This run uses the ASAP7 PDK with modified .lib files. The gates' delay, capacitance and power values were changed, so the results differ from those of the original ASAP7. The other PDK files (.lef, .gds, wire RC) are unchanged.

--- src/rtl/mul_pkg.sv ---
// Shared defaults and width helpers for the pipelined integer multiplier.
package mul_pkg;

  localparam int unsigned MUL_WIDTH_DEFAULT  = 32;
  localparam int unsigned MUL_STAGES_DEFAULT = 2;

  // Result is the full double-width product (HI:LO).
  function automatic int unsigned mul_res_width(input int unsigned width);
    return 2 * width;
  endfunction

  // One extra bit lets signed and unsigned operands share one signed multiplier.
  function automatic int unsigned mul_ext_width(input int unsigned width);
    return width + 1;
  endfunction

endpackage

--- src/rtl/pipe_slice.sv ---
// One elastic register slice: valid bit plus payload, loads when empty or when
// the downstream slice takes its current content; flush drops the valid bit.
module pipe_slice #(
  parameter int unsigned DW = 8
) (
  input  logic          clock,
  input  logic          reset,
  input  logic          flush_i,
  input  logic          valid_i,
  output logic          ready_o,
  input  logic [DW-1:0] data_i,
  output logic          valid_o,
  input  logic          ready_i,
  output logic [DW-1:0] data_o
);

  logic          valid_q, valid_d;
  logic [DW-1:0] data_q, data_d;

  assign ready_o = !valid_q || ready_i;

  // Payload only moves with a real transfer so idle-cycle operands never land.
  always_comb begin
    valid_d = valid_q;
    data_d  = data_q;
    if (ready_o) begin
      valid_d = valid_i;
      if (valid_i) begin
        data_d = data_i;
      end
    end
    if (flush_i) begin
      valid_d = 1'b0;
    end
  end

  always_ff @(posedge clock) begin
    if (reset) begin
      valid_q <= 1'b0;
      data_q  <= '0;
    end else begin
      valid_q <= valid_d;
      data_q  <= data_d;
    end
  end

  assign valid_o = valid_q;
  assign data_o  = data_q;

endmodule

--- src/rtl/pipelined_multiplier.sv ---
// Elastic signed/unsigned multiplier (MULT/MULTU) with valid/ready and flush.
// Define MULTIPLIER_ACCUM_EN to add the MADD/MSUB accumulate ports.
module pipelined_multiplier
  import mul_pkg::*;
#(
  parameter int unsigned WIDTH  = MUL_WIDTH_DEFAULT,
  parameter int unsigned STAGES = MUL_STAGES_DEFAULT
) (
  input  logic                 clock,
  input  logic                 reset,
  input  logic                 flush,
  input  logic                 in_valid,
  output logic                 in_ready,
  input  logic                 is_signed,
  input  logic [WIDTH-1:0]     input1,
  input  logic [WIDTH-1:0]     input2,
`ifdef MULTIPLIER_ACCUM_EN
  input  logic                 acc_en,
  input  logic                 acc_sub,
  input  logic [2*WIDTH-1:0]   acc_in,
`endif
  output logic                 out_valid,
  input  logic                 out_ready,
  output logic [2*WIDTH-1:0]   result
);

  localparam int unsigned RW = mul_res_width(WIDTH);
  localparam int unsigned XW = mul_ext_width(WIDTH);
`ifdef MULTIPLIER_ACCUM_EN
  localparam int unsigned PW = 2 * RW + 2;
`else
  localparam int unsigned PW = RW;
`endif

  logic signed [XW-1:0] a_ext, b_ext;
  logic        [RW-1:0] product;
  logic        [PW-1:0] head_pay;
  logic        [PW-1:0] src [STAGES];
  logic        [RW-1:0] last_in, last_q;
  logic        [STAGES:0] vld, rdy;

  // Extension bit is the sign only in signed mode; the truncated product is exact.
  assign a_ext   = {is_signed & input1[WIDTH-1], input1};
  assign b_ext   = {is_signed & input2[WIDTH-1], input2};
  assign product = RW'(a_ext) * RW'(b_ext);

`ifdef MULTIPLIER_ACCUM_EN
  function automatic logic [RW-1:0] finish_op(input logic [PW-1:0] p);
    logic          en, sub;
    logic [RW-1:0] acc, prd;
    {en, sub, acc, prd} = p;
    if (!en) begin
      return prd;
    end
    return sub ? (acc - prd) : (acc + prd);
  endfunction

  assign head_pay = {acc_en, acc_sub, acc_in, product};
  assign last_in  = finish_op(src[STAGES-1]);
`else
  assign head_pay = product;
  assign last_in  = src[STAGES-1];
`endif

  assign src[0]      = head_pay;
  assign vld[0]      = in_valid;
  assign rdy[STAGES] = out_ready;

  // Slice chain: inner slices carry the raw payload, the last one holds the result.
  for (genvar k = 0; k < STAGES; k++) begin : g_slice
    if (k + 1 < STAGES) begin : g_mid
      pipe_slice #(.DW(PW)) u_slice (
        .clock   (clock),
        .reset   (reset),
        .flush_i (flush),
        .valid_i (vld[k]),
        .ready_o (rdy[k]),
        .data_i  (src[k]),
        .valid_o (vld[k+1]),
        .ready_i (rdy[k+1]),
        .data_o  (src[k+1])
      );
    end else begin : g_last
      pipe_slice #(.DW(RW)) u_slice (
        .clock   (clock),
        .reset   (reset),
        .flush_i (flush),
        .valid_i (vld[k]),
        .ready_o (rdy[k]),
        .data_i  (last_in),
        .valid_o (vld[k+1]),
        .ready_i (rdy[k+1]),
        .data_o  (last_q)
      );
    end
  end

  assign in_ready  = rdy[0] && !flush && !reset;
  assign out_valid = vld[STAGES];
  assign result    = last_q;

endmodule

--- config.mk ---
export PLATFORM = asap7
export DESIGN_NAME = pipelined_multiplier
export DESIGN_NICKNAME = d
export VERILOG_FILES = /design/src/rtl/mul_pkg.sv /design/src/rtl/pipe_slice.sv /design/src/rtl/pipelined_multiplier.sv
export SDC_FILE = /design/constraint.sdc
export NUM_CORES = 2
export LEC_CHECK = 0
export ABC_AREA = 1
export BUFFER_PORTS_ARGS = -buffer_cell BUFx2_ASAP7_75t_R
export CORE_UTILIZATION = 40
export CORNER = TC
export CTS_BUF_LIST = BUFx4_ASAP7_75t_R BUFx8_ASAP7_75t_R BUFx16f_ASAP7_75t_R
export DETAILED_ROUTE_END_ITERATION = 10
export PLACE_DENSITY = 0.66
export SETUP_SLACK_MARGIN = 20.0
export SLEW_MARGIN = 20
export SYNTH_ARGS = -nofsm -noshare
export SYNTH_HDL_FRONTEND = slang
export SYNTH_SLANG_ARGS = --single-unit
export TC_NLDM_LIB_FILES = /design/modified/asap7sc7p5t_AO_RVT_TT_nldm_211120.lib /design/modified/asap7sc7p5t_INVBUF_RVT_TT_nldm_220122.lib /design/modified/asap7sc7p5t_OA_RVT_TT_nldm_211120.lib /design/modified/asap7sc7p5t_SIMPLE_RVT_TT_nldm_211120.lib /design/modified/asap7sc7p5t_SEQ_RVT_TT_nldm_220123.lib
--- constraint.sdc ---
# times in ps, capacitances in fF
create_clock -name clock -period 1400 [get_ports clock]
set_clock_uncertainty 15 [all_clocks]
set_input_delay 280 -clock clock [delete_from_list [all_inputs] [get_ports clock]]
set_output_delay 280 -clock clock [all_outputs]
set_load 0.5 [all_outputs]
--- asap7_excerpts/config.mk ---
# Excerpt of asap7/config.mk
# The design's config.mk overrides what is set with ?=.
export DONT_USE_CELLS          = *x1p*_ASAP7* *xp*_ASAP7*
export DONT_USE_CELLS          += SDF* ICG*
export MIN_ROUTING_LAYER       ?= M2
export MIN_CLK_ROUTING_LAYER   ?= M4
export MAX_ROUTING_LAYER       ?= M7
--- asap7_excerpts/tech.lef ---
# Excerpt of asap7/lef/asap7_tech_1x_201209.lef
LAYER M1
  TYPE ROUTING ;
  DIRECTION VERTICAL ;
  PITCH 0.036 ;
  WIDTH 0.018 ;
END M1
LAYER M2
  TYPE ROUTING ;
  DIRECTION HORIZONTAL ;
  WIDTH 0.018 ;
  PITCH 0.045 0.036 ;
END M2
LAYER M3
  TYPE ROUTING ;
  DIRECTION VERTICAL ;
  PITCH 0.036 ;
  WIDTH 0.018 ;
END M3
LAYER M4
  TYPE ROUTING ;
  DIRECTION HORIZONTAL ;
  PITCH 0.048 ;
  WIDTH 0.024 ;
END M4
LAYER M5
  TYPE ROUTING ;
  DIRECTION VERTICAL ;
  PITCH 0.048 ;
  WIDTH 0.024 ;
END M5
LAYER M6
  TYPE ROUTING ;
  DIRECTION HORIZONTAL ;
  PITCH 0.064 ;
  WIDTH 0.032 ;
END M6
LAYER M7
  TYPE ROUTING ;
  DIRECTION VERTICAL ;
  PITCH 0.064 ;
  WIDTH 0.032 ;
  TYPE ROUTING ;
  DIRECTION VERTICAL ;
END M7
# Excerpt of asap7/lef/asap7sc7p5t_28_R_1x_220121a.lef
SITE asap7sc7p5t
  CLASS CORE ;
  SIZE 0.054 BY 0.270 ;
END asap7sc7p5t
--- asap7_excerpts/setRC.tcl ---
# Excerpt of asap7/setRC.tcl
# kohm/um and fF/um, for estimates until the routed wires are extracted.
set_layer_rc -layer M2 -resistance 4.62311E-02 -capacitance 1.84542E-01
set_layer_rc -layer M3 -resistance 3.63251E-02 -capacitance 1.53955E-01
set_layer_rc -layer M4 -resistance 2.03083E-02 -capacitance 1.89434E-01
set_layer_rc -layer M5 -resistance 1.93005E-02 -capacitance 1.71593E-01
set_layer_rc -layer M6 -resistance 1.18619E-02 -capacitance 1.76146E-01
set_layer_rc -layer M7 -resistance 1.25311E-02 -capacitance 1.47030E-01
set_wire_rc -signal -resistance 3.23151E-02 -capacitance 1.73323E-01
set_wire_rc -clock -resistance 5.13971E-02 -capacitance 1.44549E-01
--- asap7_excerpts/modified/cells.lib ---
/* modified .lib (not the original values) */
/* An excerpt, not the whole library; the values are the modified ones that the flow read. It holds,
   for a selection of cell families, the type with the most total area after synthesis. It also
   covers part of the worst setup path after layout. Delay tables are given for some arcs of that
   path, cut to the rows and columns near its slews and loads. Of an arc's conditions, only those
   that set its delay on the path are kept. The other tables are samples, cut to their first index
   points. Units and nominal conditions, the same in each file, are given once. Everything else is
   left out. */
/* /design/modified/asap7sc7p5t_AO_RVT_TT_nldm_211120.lib (modified) */
library (asap7sc7p5t_AO_RVT_TT_nldm_211120) {
  delay_model : table_lookup;
  capacitive_load_unit (1,ff);
  leakage_power_unit : "1pW";
  time_unit : "1ps";
  voltage_unit : "1V";
  input_threshold_pct_fall : 50;
  input_threshold_pct_rise : 50;
  nom_voltage : 0.7;
  output_threshold_pct_fall : 50;
  output_threshold_pct_rise : 50;
  slew_lower_threshold_pct_fall : 10;
  slew_lower_threshold_pct_rise : 10;
  slew_upper_threshold_pct_fall : 90;
  slew_upper_threshold_pct_rise : 90;
  lu_table_template (delay_template_7x7_x1) {
    variable_1 : input_net_transition;
    variable_2 : total_output_net_capacitance;
  }
  cell (AO21x1_ASAP7_75t_R) {
    area : 0.08748;
    pin (Y) {
      direction : output;
      function : "(A1 * A2) + (B)";
      max_capacitance : 46.08;
      timing () {
        related_pin : "B";
        timing_sense : positive_unate;
        timing_type : combinational;
        when : "(!A1 * A2)";
        cell_rise (delay_template_7x7_x1) {
          index_1 ("10, 20, 40");
          index_2 ("0.72, 1.44");
          values ( \
            "16.7558, 20.0937", \
            "19.9616, 23.3097", \
            "24.44, 27.8412" \
          );
        }
      }
    }
    pin (A1) {
      direction : input;
      capacitance : 0.717272;
      rise_capacitance : 0.717272;
      fall_capacitance : 0.706248;
    }
    pin (A2) {
      direction : input;
      capacitance : 0.735326;
      rise_capacitance : 0.735326;
      fall_capacitance : 0.734797;
    }
    pin (B) {
      direction : input;
      capacitance : 0.736251;
      rise_capacitance : 0.728218;
      fall_capacitance : 0.736251;
    }
  }
  cell (AOI21x1_ASAP7_75t_R) {
    area : 0.11664;
    leakage_power () {
      value : 119.341;
    }
    pin (Y) {
      direction : output;
      function : "(!A1 * !B) + (!A2 * !B)";
      max_capacitance : 23.04;
    }
    pin (A1) {
      direction : input;
      capacitance : 1.43515;
      rise_capacitance : 1.41749;
      fall_capacitance : 1.43515;
    }
    pin (A2) {
      direction : input;
      capacitance : 1.24264;
      rise_capacitance : 1.24264;
      fall_capacitance : 1.24158;
    }
    pin (B) {
      direction : input;
      capacitance : 1.46334;
      rise_capacitance : 1.46334;
      fall_capacitance : 1.4608;
    }
  }
}
/* /design/modified/asap7sc7p5t_INVBUF_RVT_TT_nldm_220122.lib (modified) */
library (asap7sc7p5t_INVBUF_RVT_TT_nldm_211120) {
  lu_table_template (delay_template_7x7_x1) {
    variable_1 : input_net_transition;
    variable_2 : total_output_net_capacitance;
  }
  power_lut_template (power_template_7x7_x1) {
    variable_1 : input_transition_time;
    variable_2 : total_output_net_capacitance;
  }
  cell (BUFx2_ASAP7_75t_R) {
    area : 0.0729;
    leakage_power () {
      value : 72.3058;
    }
    pin (Y) {
      direction : output;
      function : "A";
      max_capacitance : 92.16;
      timing () {
        related_pin : "A";
        timing_sense : positive_unate;
        timing_type : combinational;
        cell_rise (delay_template_7x7_x1) {
          index_1 ("5, 10");
          index_2 ("23.04, 46.08, 92.16");
          values ( \
            "55.4853, 96.9842, 179.893", \
            "57.0736, 98.5776, 181.487" \
          );
        }
      }
    }
    pin (A) {
      direction : input;
      capacitance : 0.657163;
      rise_capacitance : 0.657163;
      fall_capacitance : 0.657103;
    }
  }
  cell (INVx1_ASAP7_75t_R) {
    area : 0.04374;
    leakage_power () {
      value : 24.5562;
    }
    pin (Y) {
      direction : output;
      function : "!A";
      max_capacitance : 46.08;
      timing () {
        related_pin : "A";
        timing_sense : negative_unate;
        timing_type : combinational;
        cell_rise (delay_template_7x7_x1) {
          index_1 ("5, 10, 20, 40");
          index_2 ("1.44, 2.88, 5.76, 11.52");
          values ( \
            "14.1714, 22.4287, 38.8449, 71.5552", \
            "16.7269, 24.9306, 41.3827, 74.0758", \
            "21.9868, 30.477, 46.7388, 79.2602", \
            "29.806, 40.66, 57.5451, 90.0187" \
          );
        }
      }
      internal_power () {
        related_pin : "A";
        rise_power (power_template_7x7_x1) {
          index_1 ("5, 10");
          index_2 ("0.72, 1.44");
          values ( \
            "0.190874, 0.195868", \
            "0.182492, 0.187204" \
          );
        }
      }
    }
    pin (A) {
      direction : input;
      capacitance : 0.607529;
      rise_capacitance : 0.607529;
      fall_capacitance : 0.607254;
    }
  }
}
/* /design/modified/asap7sc7p5t_OA_RVT_TT_nldm_211120.lib (modified) */
library (asap7sc7p5t_OA_RVT_TT_nldm_211120) {
  lu_table_template (delay_template_7x7_x1) {
    variable_1 : input_net_transition;
    variable_2 : total_output_net_capacitance;
  }
  cell (OAI21x1_ASAP7_75t_R) {
    area : 0.11664;
    leakage_power () {
      value : 64.4391;
    }
    pin (Y) {
      direction : output;
      function : "(!A1 * !A2) + (!B)";
      max_capacitance : 46.08;
      timing () {
        related_pin : "B";
        timing_sense : negative_unate;
        timing_type : combinational;
        when : "(!A1 * A2)";
        cell_fall (delay_template_7x7_x1) {
          index_1 ("20, 40, 80");
          index_2 ("1.44, 2.88, 5.76");
          values ( \
            "14.5561, 18.7918, 26.7386", \
            "18.8602, 24.3106, 33.353", \
            "24.58, 31.9929, 43.8286" \
          );
        }
      }
    }
    pin (A1) {
      direction : input;
      capacitance : 1.0679;
      rise_capacitance : 1.0679;
      fall_capacitance : 1.05317;
    }
    pin (A2) {
      direction : input;
      capacitance : 0.914397;
      rise_capacitance : 0.914397;
      fall_capacitance : 0.914325;
    }
    pin (B) {
      direction : input;
      capacitance : 1.20066;
      rise_capacitance : 1.19861;
      fall_capacitance : 1.20066;
    }
  }
}
/* /design/modified/asap7sc7p5t_SIMPLE_RVT_TT_nldm_211120.lib (modified) */
library (asap7sc7p5t_SIMPLE_RVT_TT_nldm_211120) {
  lu_table_template (delay_template_7x7_x1) {
    variable_1 : input_net_transition;
    variable_2 : total_output_net_capacitance;
  }
  power_lut_template (power_template_7x7_x1) {
    variable_1 : input_transition_time;
    variable_2 : total_output_net_capacitance;
  }
  cell (AND2x2_ASAP7_75t_R) {
    area : 0.08748;
    leakage_power () {
      value : 133.31;
    }
    pin (Y) {
      direction : output;
      function : "(A * B)";
      max_capacitance : 92.16;
      timing () {
        related_pin : "B";
        timing_sense : positive_unate;
        timing_type : combinational;
        cell_rise (delay_template_7x7_x1) {
          index_1 ("20, 40, 80");
          index_2 ("1.44, 2.88");
          values ( \
            "23.8492, 27.3922", \
            "28.8937, 32.5234", \
            "35.566, 39.2352" \
          );
        }
      }
      internal_power () {
        related_pin : "B";
        rise_power (power_template_7x7_x1) {
          index_1 ("5, 10, 20");
          index_2 ("1.44, 2.88");
          values ( \
            "0.280155, 0.292838", \
            "0.274744, 0.287288", \
            "0.264997, 0.272277" \
          );
        }
      }
    }
    pin (A) {
      direction : input;
      capacitance : 0.468826;
      rise_capacitance : 0.468826;
      fall_capacitance : 0.456;
    }
    pin (B) {
      direction : input;
      capacitance : 0.510532;
      rise_capacitance : 0.510244;
      fall_capacitance : 0.510532;
    }
  }
  cell (FAx1_ASAP7_75t_R) {
    area : 0.20412;
    leakage_power () {
      value : 165.507;
    }
    pin (CON) {
      direction : output;
      function : "(!A * !B) + (!A * !CI) + (!B * !CI)";
      max_capacitance : 46.08;
      timing () {
        related_pin : "CI";
        timing_sense : negative_unate;
        timing_type : combinational;
        when : "(A * !B)";
        cell_fall (delay_template_7x7_x1) {
          index_1 ("40, 80");
          index_2 ("1.44, 2.88");
          values ( \
            "23.1495, 29.7678", \
            "30.2238, 39.0418" \
          );
        }
      }
      internal_power () {
        related_pin : "CI";
        when : "(!A * B)";
        rise_power (power_template_7x7_x1) {
          index_1 ("5, 10");
          index_2 ("0.72, 1.44, 2.88");
          values ( \
            "0.240151, 0.241084, 0.241967", \
            "0.238453, 0.239273, 0.24036" \
          );
        }
      }
    }
    pin (SN) {
      direction : output;
      function : "(A * B * !CI) + (A * !B * CI) + (!A * B * CI) + (!A * !B * !CI)";
      max_capacitance : 46.08;
    }
    pin (A) {
      direction : input;
      capacitance : 1.8635;
      rise_capacitance : 1.85976;
      fall_capacitance : 1.8635;
    }
    pin (B) {
      direction : input;
      capacitance : 2.03664;
      rise_capacitance : 2.03578;
      fall_capacitance : 2.03664;
    }
    pin (CI) {
      direction : input;
      capacitance : 1.52435;
      rise_capacitance : 1.52215;
      fall_capacitance : 1.52435;
    }
  }
  cell (NAND2x1_ASAP7_75t_R) {
    area : 0.08748;
    leakage_power () {
      value : 62.9525;
    }
    pin (Y) {
      direction : output;
      function : "(!A) + (!B)";
      max_capacitance : 46.08;
    }
    pin (A) {
      direction : input;
      capacitance : 1.0892;
      rise_capacitance : 1.0892;
      fall_capacitance : 1.04937;
    }
    pin (B) {
      direction : input;
      capacitance : 1.08936;
      rise_capacitance : 1.08773;
      fall_capacitance : 1.08936;
    }
  }
  cell (NAND3x1_ASAP7_75t_R) {
    area : 0.16038;
    pin (Y) {
      direction : output;
      function : "(!A) + (!B) + (!C)";
      max_capacitance : 46.08;
      timing () {
        related_pin : "A";
        timing_sense : negative_unate;
        timing_type : combinational;
        cell_rise (delay_template_7x7_x1) {
          index_1 ("40, 80, 160");
          index_2 ("0.72, 1.44, 2.88");
          values ( \
            "16.2388, 19.9787, 25.9584", \
            "22.0421, 27.1522, 35.2591", \
            "30.8062, 37.6744, 48.6259" \
          );
        }
      }
    }
    pin (A) {
      direction : input;
      capacitance : 1.42294;
      rise_capacitance : 1.42174;
      fall_capacitance : 1.42294;
    }
    pin (B) {
      direction : input;
      capacitance : 1.38636;
      rise_capacitance : 1.38636;
      fall_capacitance : 1.32789;
    }
    pin (C) {
      direction : input;
      capacitance : 1.3288;
      rise_capacitance : 1.3288;
      fall_capacitance : 1.2648;
    }
  }
  cell (NOR2x1_ASAP7_75t_R) {
    area : 0.08748;
    leakage_power () {
      value : 45.9552;
    }
    pin (Y) {
      direction : output;
      function : "(!A * !B)";
      max_capacitance : 46.08;
      timing () {
        related_pin : "B";
        timing_sense : negative_unate;
        timing_type : combinational;
        cell_rise (delay_template_7x7_x1) {
          index_1 ("5, 10, 20, 40, 80");
          index_2 ("0.72, 1.44, 2.88, 5.76, 11.52");
          values ( \
            "6.57594, 8.93032, 13.4942, 22.4362, 40.3725", \
            "7.77076, 10.1835, 14.6979, 23.6862, 41.6438", \
            "9.82232, 12.6602, 17.2984, 26.3174, 44.2158", \
            "12.5405, 16.3311, 22.2885, 31.5578, 49.5023", \
            "15.9202, 21.0864, 29.0406, 41.495, 60.4338" \
          );
        }
      }
    }
    pin (A) {
      direction : input;
      capacitance : 1.05143;
      rise_capacitance : 1.01193;
      fall_capacitance : 1.05143;
    }
    pin (B) {
      direction : input;
      capacitance : 1.06804;
      rise_capacitance : 1.06804;
      fall_capacitance : 1.06545;
    }
  }
  cell (OR3x1_ASAP7_75t_R) {
    area : 0.08748;
    leakage_power () {
      value : 51.369;
    }
    pin (Y) {
      direction : output;
      function : "(A) + (B) + (C)";
      max_capacitance : 46.08;
      timing () {
        related_pin : "A";
        timing_sense : positive_unate;
        timing_type : combinational;
        cell_rise (delay_template_7x7_x1) {
          index_1 ("5, 10, 20");
          index_2 ("0.72, 1.44");
          values ( \
            "17.9613, 22.0927", \
            "20.2235, 24.3471", \
            "24.1048, 28.2384" \
          );
        }
      }
    }
    pin (A) {
      direction : input;
      capacitance : 0.857688;
      rise_capacitance : 0.857688;
      fall_capacitance : 0.854647;
    }
    pin (B) {
      direction : input;
      capacitance : 0.80194;
      rise_capacitance : 0.785527;
      fall_capacitance : 0.80194;
    }
    pin (C) {
      direction : input;
      capacitance : 0.802355;
      rise_capacitance : 0.784411;
      fall_capacitance : 0.802355;
    }
  }
  cell (XOR2x2_ASAP7_75t_R) {
    area : 0.16038;
    leakage_power () {
      value : 157.935;
    }
    pin (Y) {
      direction : output;
      function : "(A * !B) + (!A * B)";
      max_capacitance : 92.16;
      timing () {
        related_pin : "B";
        timing_sense : negative_unate;
        timing_type : combinational;
        when : "A";
        cell_rise (delay_template_7x7_x1) {
          index_1 ("40, 80, 160");
          index_2 ("1.44, 2.88, 5.76");
          values ( \
            "48.8496, 53.1682, 60.4538", \
            "58.2418, 62.4844, 69.7645", \
            "71.6197, 75.8918, 83.1845" \
          );
        }
      }
    }
    pin (A) {
      direction : input;
      capacitance : 1.02213;
      rise_capacitance : 0.931453;
      fall_capacitance : 1.02213;
    }
    pin (B) {
      direction : input;
      capacitance : 1.07895;
      rise_capacitance : 1.07895;
      fall_capacitance : 1.07041;
    }
  }
}
/* /design/modified/asap7sc7p5t_SEQ_RVT_TT_nldm_220123.lib (modified) */
library (asap7sc7p5t_SEQ_RVT_TT_nldm_220123) {
  lu_table_template (delay_template_7x7) {
    variable_1 : input_net_transition;
    variable_2 : total_output_net_capacitance;
  }
  cell (DFFHQNx1_ASAP7_75t_R) {
    area : 0.2916;
    leakage_power () {
      value : 119.463;
    }
    pin (QN) {
      direction : output;
      function : "IQN";
      max_capacitance : 46.08;
      timing () {
        related_pin : "CLK";
        timing_sense : non_unate;
        timing_type : rising_edge;
        cell_rise (delay_template_7x7) {
          index_1 ("5, 10, 20");
          index_2 ("0.72, 1.44, 2.88");
          values ( \
            "63.2956, 69.874, 80.5881", \
            "65.6253, 72.2111, 82.9275", \
            "70.024, 76.6117, 87.3269" \
          );
        }
      }
    }
    pin (CLK) {
      direction : input;
      capacitance : 0.536452;
      rise_capacitance : 0.536148;
      fall_capacitance : 0.536452;
    }
    pin (D) {
      direction : input;
      capacitance : 0.631469;
      rise_capacitance : 0.631469;
      fall_capacitance : 0.627948;
    }
    ff (IQN,IQNN) {
      clocked_on : "CLK";
      next_state : "!D";
    }
  }
}
Results with the modified .lib:
After elaboration in Yosys (flattened, before gate mapping)
Index checks and enable logic that the tools add are counted.

storage, ports and cells
  register bits after elaboration = 130
  latch bits = 0
  bits in writable memories = 0
  memory bits (read-only) = 0
  output and inout port bits = 66
  logic and storage cells = 18
  memories = 0

cells by class
  add/subtract/negate cells = 0
  $mul = 1
  div/mod/pow operators = 0
  magnitude comparators = 0
  equality and inequality tests = 0
  shift operators = 0
  muxes and demuxes = 0
  bitwise gates (word level) = 2
  reduce and logical (&&, ||, !) cells = 11

operator list
  cell                                            number
  33-bit by 33-bit multiplier with 64-bit output  1
  1-bit logical NOT                               4
  2-bit AND reduction                             2
  1-bit AND                                       2
  1-bit logical AND                               2
  1-bit logical OR                                2
  2-bit OR reduction                              1

Longest topological paths before layout
  depth in word-level cells = 5
  depth in mapped cells = 41

By module
Synthesis repeated with hierarchy kept, for this count alone.

unflattened totals
  cell total of the unflattened synthesis = 6436
  area total of the unflattened synthesis = 665.621 um2

modules (own cells, without submodules)
  module                instances  cells each  area an instance (um2)
  pipelined_multiplier  1          5738        572.746
  pipe_slice            2          349         46.437

Worst setup path before layout
Ideal clock, no wire load.

  kind = input -> register
  start = in input1[31]
  end = reg g_slice[0].g_mid.u_slice.data_q[61]
  setup time = 24.4 ps
  arrival = 1352.1 ps
  path slack = 8.5 ps
  stages = 33
  buffers on the path = 4
  cells stage by stage = BUFx6f -> BUFx4f -> BUFx2 -> BUFx2 -> AND2x2 -> XNOR2x2 -> XOR2x2 -> FAx1 -> INVx1 -> OAI21x1 -> NAND3x1 -> NAND2x1 -> XOR2x2 -> INVx1 -> FAx1 -> INVx1 -> FAx1 -> INVx1 -> FAx1 -> INVx1 -> FAx1 -> XOR2x2 -> AO21x1 -> AO21x1 -> INVx1 -> OA21x2 -> INVx1 -> NAND2x1 -> OA211x2 -> OAI21x1 -> AND2x2 -> NOR2x1 -> NOR2x1

on the way
  word-level cells in the longest chain between the ends = 2

RTL lines
  element                                           line                        text
  start, declared                                   pipelined_multiplier.sv:15  input logic [WIDTH-1:0] input1,
  1-bit AND                                         pipelined_multiplier.sv:43  assign a_ext = {is_signed & input1[WIDTH-1], input1};
  33-bit by 33-bit multiplier with 64-bit output *  pipelined_multiplier.sv:45  assign product = RW'(a_ext) * RW'(b_ext);
  end signal, assigned                              pipe_slice.sv:43            data_q <= data_d;
  end, declared                                     pipe_slice.sv:18            logic [DW-1:0] data_q, data_d;

Mark *: on every way between the ends. The rest lies on a longest branch, timed or not.
A chain may end at the register's enable or synchronous reset.

Final worst setup path
  start = in is_signed
  end = reg g_slice[0].g_mid.u_slice.data_q[61]

on the way
  word-level cells in the longest chain between the ends = 2

RTL lines
  element                                           line                                                    text
  start, declared                                   pipelined_multiplier.sv:14                              input logic is_signed,
  1-bit AND (on tied branches)                      pipelined_multiplier.sv:43, pipelined_multiplier.sv:44
  33-bit by 33-bit multiplier with 64-bit output *  pipelined_multiplier.sv:45

Marks and branches as above.

Cells and area after synthesis, for the excerpt's cell types
cells by type
  cell type         number  area of all instances (um2)
  FAx1              1031    210.448
  AND2x2            1095    95.791
  INVx1             2025    88.574
  XOR2x2            297     47.633
  DFFHQNx1          130     37.908
  NOR2x1            294     25.719
  NAND2x1           278     24.319
  BUFx2             326     23.765
  AOI21x1           92      10.731
  OAI21x1           82      9.564
  AO21x1            104     9.098
  NAND3x1           22      3.528
  OR3x1             7       0.612
  other types (29)  399     50.986
  total             6182    638.677

Slew, load and delay along the final worst setup path
With extracted wires. A load is pins plus wire; the timer also models wire resistance, so a delay can differ from the table's value at that load.

start of the path
  kind = input -> register
  arrival at the input port = 280.0 ps

arc by arc
  cell type       pins       transitions   input wire delay (ps)  input slew (ps)  load (fF)  arc delay (ps)
  BUFx2           A to Y     rise to rise  0.1                    0.2              26.00      48.5
  NAND2x2         B to Y     rise to fall  20.0                   132.5            14.12      46.7
  NOR2x1          B to Y     fall to rise  1.7                    63.8             2.09       22.3
  OAI21x1         B to Y     rise to fall  0.2                    28.2             2.29       19.1
  NOR2x1          B to Y     fall to rise  0.1                    23.4             3.84       21.0
  NOR2x1          A to Y     rise to fall  0.2                    36.0             3.01       21.7
  INVx1           A to Y     fall to rise  0.1                    24.3             4.99       44.4
  FAx1            CI to CON  rise to fall  0.3                    71.0             2.15       32.7
  INVx1           A to Y     fall to rise  0.2                    39.6             3.20       42.2
  OAI21x1         B to Y     rise to fall  0.2                    52.7             4.47       32.1
  NAND3x1         A to Y     fall to rise  0.2                    40.6             1.14       18.5
  NAND2x1         A to Y     rise to fall  0.1                    30.3             5.04       21.2
  [9 not listed]  n/a        n/a           n/a                    n/a              n/a        n/a
  XOR2x2          B to Y     fall to rise  0.2                    56.3             3.09       57.4
  AO21x1          A1 to Y    rise to rise  0.1                    23.1             1.68       26.7
  AO21x1          B to Y     rise to rise  0.1                    21.1             0.71       20.1
  INVx1           A to Y     rise to fall  0.1                    11.8             1.28       14.6
  OA21x2          A1 to Y    fall to fall  0.1                    16.9             0.88       24.7
  INVx1           A to Y     fall to rise  0.1                    9.0              2.87       24.2
  NAND2x1         B to Y     rise to fall  0.2                    41.1             0.54       9.9
  OA211x2         B to Y     fall to fall  0.0                    11.2             1.26       35.6
  OAI21x1         B to Y     fall to rise  0.1                    14.2             1.56       10.4
  AND2x2          B to Y     rise to rise  0.1                    22.4             1.05       23.5
  NOR2x1          A to Y     rise to fall  0.1                    10.6             1.12       9.6
  NOR2x1          B to Y     fall to rise  0.1                    13.1             0.67       8.2

at the end point
  arrival = 1361.6 ps
  data required time = 1439.0 ps
  path slack = 77.4 ps

Results with the modified .lib:
==> flow_summary.ini <==
[floorplan]
dieArea_sq_um = 1760
io_pins = 136
coreArea_sq_um = 1580
fp-row-count = 147
initial_core_util = 0.403
die_height_um = 42.0
die_w_um = 42.0

[finish]
fin_util = 0.408
finish.instance_area_sq_um = 646
drive_gt1_frac = 0.307
most-common-layout-cells = INVx1, AND2x2, FAx1
final_common_cell = INVx1
area_growth_pct = 1.13
diodes = 0
nNetsFinal = 7139

[grt]
grt_pass1_vias = 41800
grt_pass1_wl_um = 21500
grt_max_degree = 129
gr-total-overflow = 0
grt_usage = 0.0931

[clock_network]
cts-buffers-inserted = 17
post-cts-setup-buffers = 0
insertion_delay_ps = 77
root_buffer = BUFx8
ctsResizeCount = 0
cts_sinks = 130
cts_buffer_depth = 2
cts_tree = done
cts_max_level = 4
clk_pin_slew_ps = 12
postCtsHoldBufs = 0

[logic_synthesis]
yosys.area_share.simple = 0.257
synth_fp_nets = 7283
ys_types = 42
synth_comb_area_leader = adder cells
synth-compound-area-share = 0.0810
ys_ff_latch = 130
netlist_instances = 6182
yosysWarnings = 1
synth-xor-area-share = 0.0914
synth_fa_ha_area_frac = 0.332
synth_seq_area_share = 0.0594
syn-cell-area_sq_um = 639
post_synth.cell_area_avg_sq_um = 0.103

[timing]
hold_viol = 0
tightestPinTransition_ps = 234
maxSlewViolCount = 0
finalCriticalPeriod_ps = 1323
slew_headroom = 0.268
rsz0062_at_grt = no
fmax_mhz = 756
setup_viol = 0
period_share = 0.945

[run_status]
status = finished clean

[worst_setup_path]
startpoint = is_signed
worst_r2r_path_depth = 8
critical_path_class = input pin to register
cpMostUsedCell = INVx1
cp_max_fo = 19
startpoint_type = input pin
worstSetupEndpointType = register
reg2reg_slack_ps = 894
worst_ep_required_time_ps = 1439
endpoint = g_slice[0].g_mid.u_slice.data_o[61]
arrival_ps = 1362
slowest_delay_ps = 95
r2r-start = g_slice[1].g_last.u_slice.valid_o
rr_endpoint = g_slice[0].g_mid.u_slice.data_o[18]
cp_slowest_cell = INVx2

[routing]
first_pass_iters = 5
wl_per_cell_um = 2.02
drt-total-wl_um = 13000
vias = 42100
ant_nets = 0
routed_via_density = 6.57
drc = 0
drt_iter0_drc = 1026

[place]
dp_hpwl_um = 11300
place_area_sq_um = 638
routabilityCongestion = 0.602
numPortBuffers = 135

[hold_path]
hp-class = register to register

[flow_run]
max_cap_viol_count = 0
[metrics by stage]
step,cells,TNS [ps],setup WS [ps],hold WS [ps]
2_1_floorplan,6182,0,101,59.1
3_3_place_gp,6387,0,6.17,60.9
3_5_place_dp,6387,-1.31,-1.31,61.4
4_1_cts,6419,0,85.3,61.4
5_1_grt,6419,0,29.8,62.3
6_report,6419,0,77.4,60.9
[cell families (layout without fill, tap and decap cells)]
group | after synthesis | count (layout)
buffers and inverters | 2380 | 2249
AND/OR/NAND/NOR | 1794 | 1794
adder cells (fa/ha/maj) | 1041 | 1041
AO/OA/AOI/OAI | 474 | 474
XOR/XNOR | 363 | 363
flip-flops | 130 | 130
[per-layer routing]
metal	vias up	global-route usage	routed length, um
M1	14600	-	-
M6	0	0	0
M7	-	0	0
M3	2559	0.186	6360
M2	24900	0.238	4850
M4	108	0.0183	1580
M5	0	0.0109	208
[worst min-delay path by stage]
| stage | start | endpoint | slack, ps | cells after the start |
|---|---|---|---|---|
| detailed placement | g_slice[0].g_mid.u_slice.data_o[11] | g_slice[0].g_mid.u_slice.data_o[11] | 61 | 1 |
| finish | g_slice[0].g_mid.u_slice.data_o[11] | g_slice[0].g_mid.u_slice.data_o[11] | 61 | 1 |
| global route | g_slice[0].g_mid.u_slice.data_o[11] | g_slice[0].g_mid.u_slice.data_o[11] | 62 | 1 |
| CTS | g_slice[0].g_mid.u_slice.data_o[11] | g_slice[0].g_mid.u_slice.data_o[11] | 61 | 1 |
| global placement | g_slice[0].g_mid.u_slice.data_o[11] | g_slice[0].g_mid.u_slice.data_o[11] | 61 | 1 |
| floorplan | g_slice[0].g_mid.u_slice.data_o[10] | g_slice[0].g_mid.u_slice.data_o[10] | 59 | 1 |
[critical path, delay by kind of cell]
kind                       cells  cell delay [ps]
adders and majority gates      5              221
and+or+nand+nor               10              203
buffers and inverters          9              357
AOI/OAI and AO/OA              7              169
xor gates and xnor gates       2              105
[synthesized netlist by cell type (all sizes together)]
cell type | instances | area (sq um)
DFFHQN | 130 | 37.9
XOR2 | 304 | 48.9
MAJ | 10 | 1.31
AOI22 | 5 | 0.729
AND3 | 17 | 1.49
XNOR2 | 59 | 9.51
AOI221 | 1 | 0.204
INV | 2039 | 89.4
AND4 | 2 | 0.219
AO21 | 104 | 9.10
NAND2 | 290 | 26.1
AND2 | 1100 | 96.5
AO221 | 1 | 0.146
FA | 1031 | 210
OR3 | 7 | 0.612
OR2 | 2 | 0.175
BUF | 341 | 25.6
AND5 | 1 | 0.117
NOR2 | 308 | 27.8
AOI211 | 2 | 0.350
NAND3 | 22 | 3.53
OA211 | 76 | 8.86
OAI21 | 82 | 9.56
AOI21 | 92 | 10.7
OA21 | 62 | 6.33
AO32 | 48 | 5.60
OA22 | 1 | 0.146
NOR3 | 45 | 7.35
[final cells by class]
type / count / area, sq um
Clock inverter: 14 / 2.51
Multi-Input combinational cell: 3672 / 486
Sequential cell: 130 / 37.9
Clock buffer: 18 / 5.48
Inverter: 2039 / 89.5
Fill cell: 8057 / 938
Timing Repair Buffer: 178 / 14.0
Tap cell: 368 / 10.7
[state kept, by name, summed over array words and instances, names as in the netlist]
| name | cells |
|---|---|
| g_slice.g_mid.u_slice.data_o | 64 |
| g_slice.g_last.u_slice.data_o | 64 |
| g_slice.g_mid.u_slice.valid_o | 1 |
| g_slice.g_last.u_slice.valid_o | 1 |
Power is left out: the tool's default activity adds up to more than one toggle a clock period on the data nets, which glitch-free logic cannot reach.
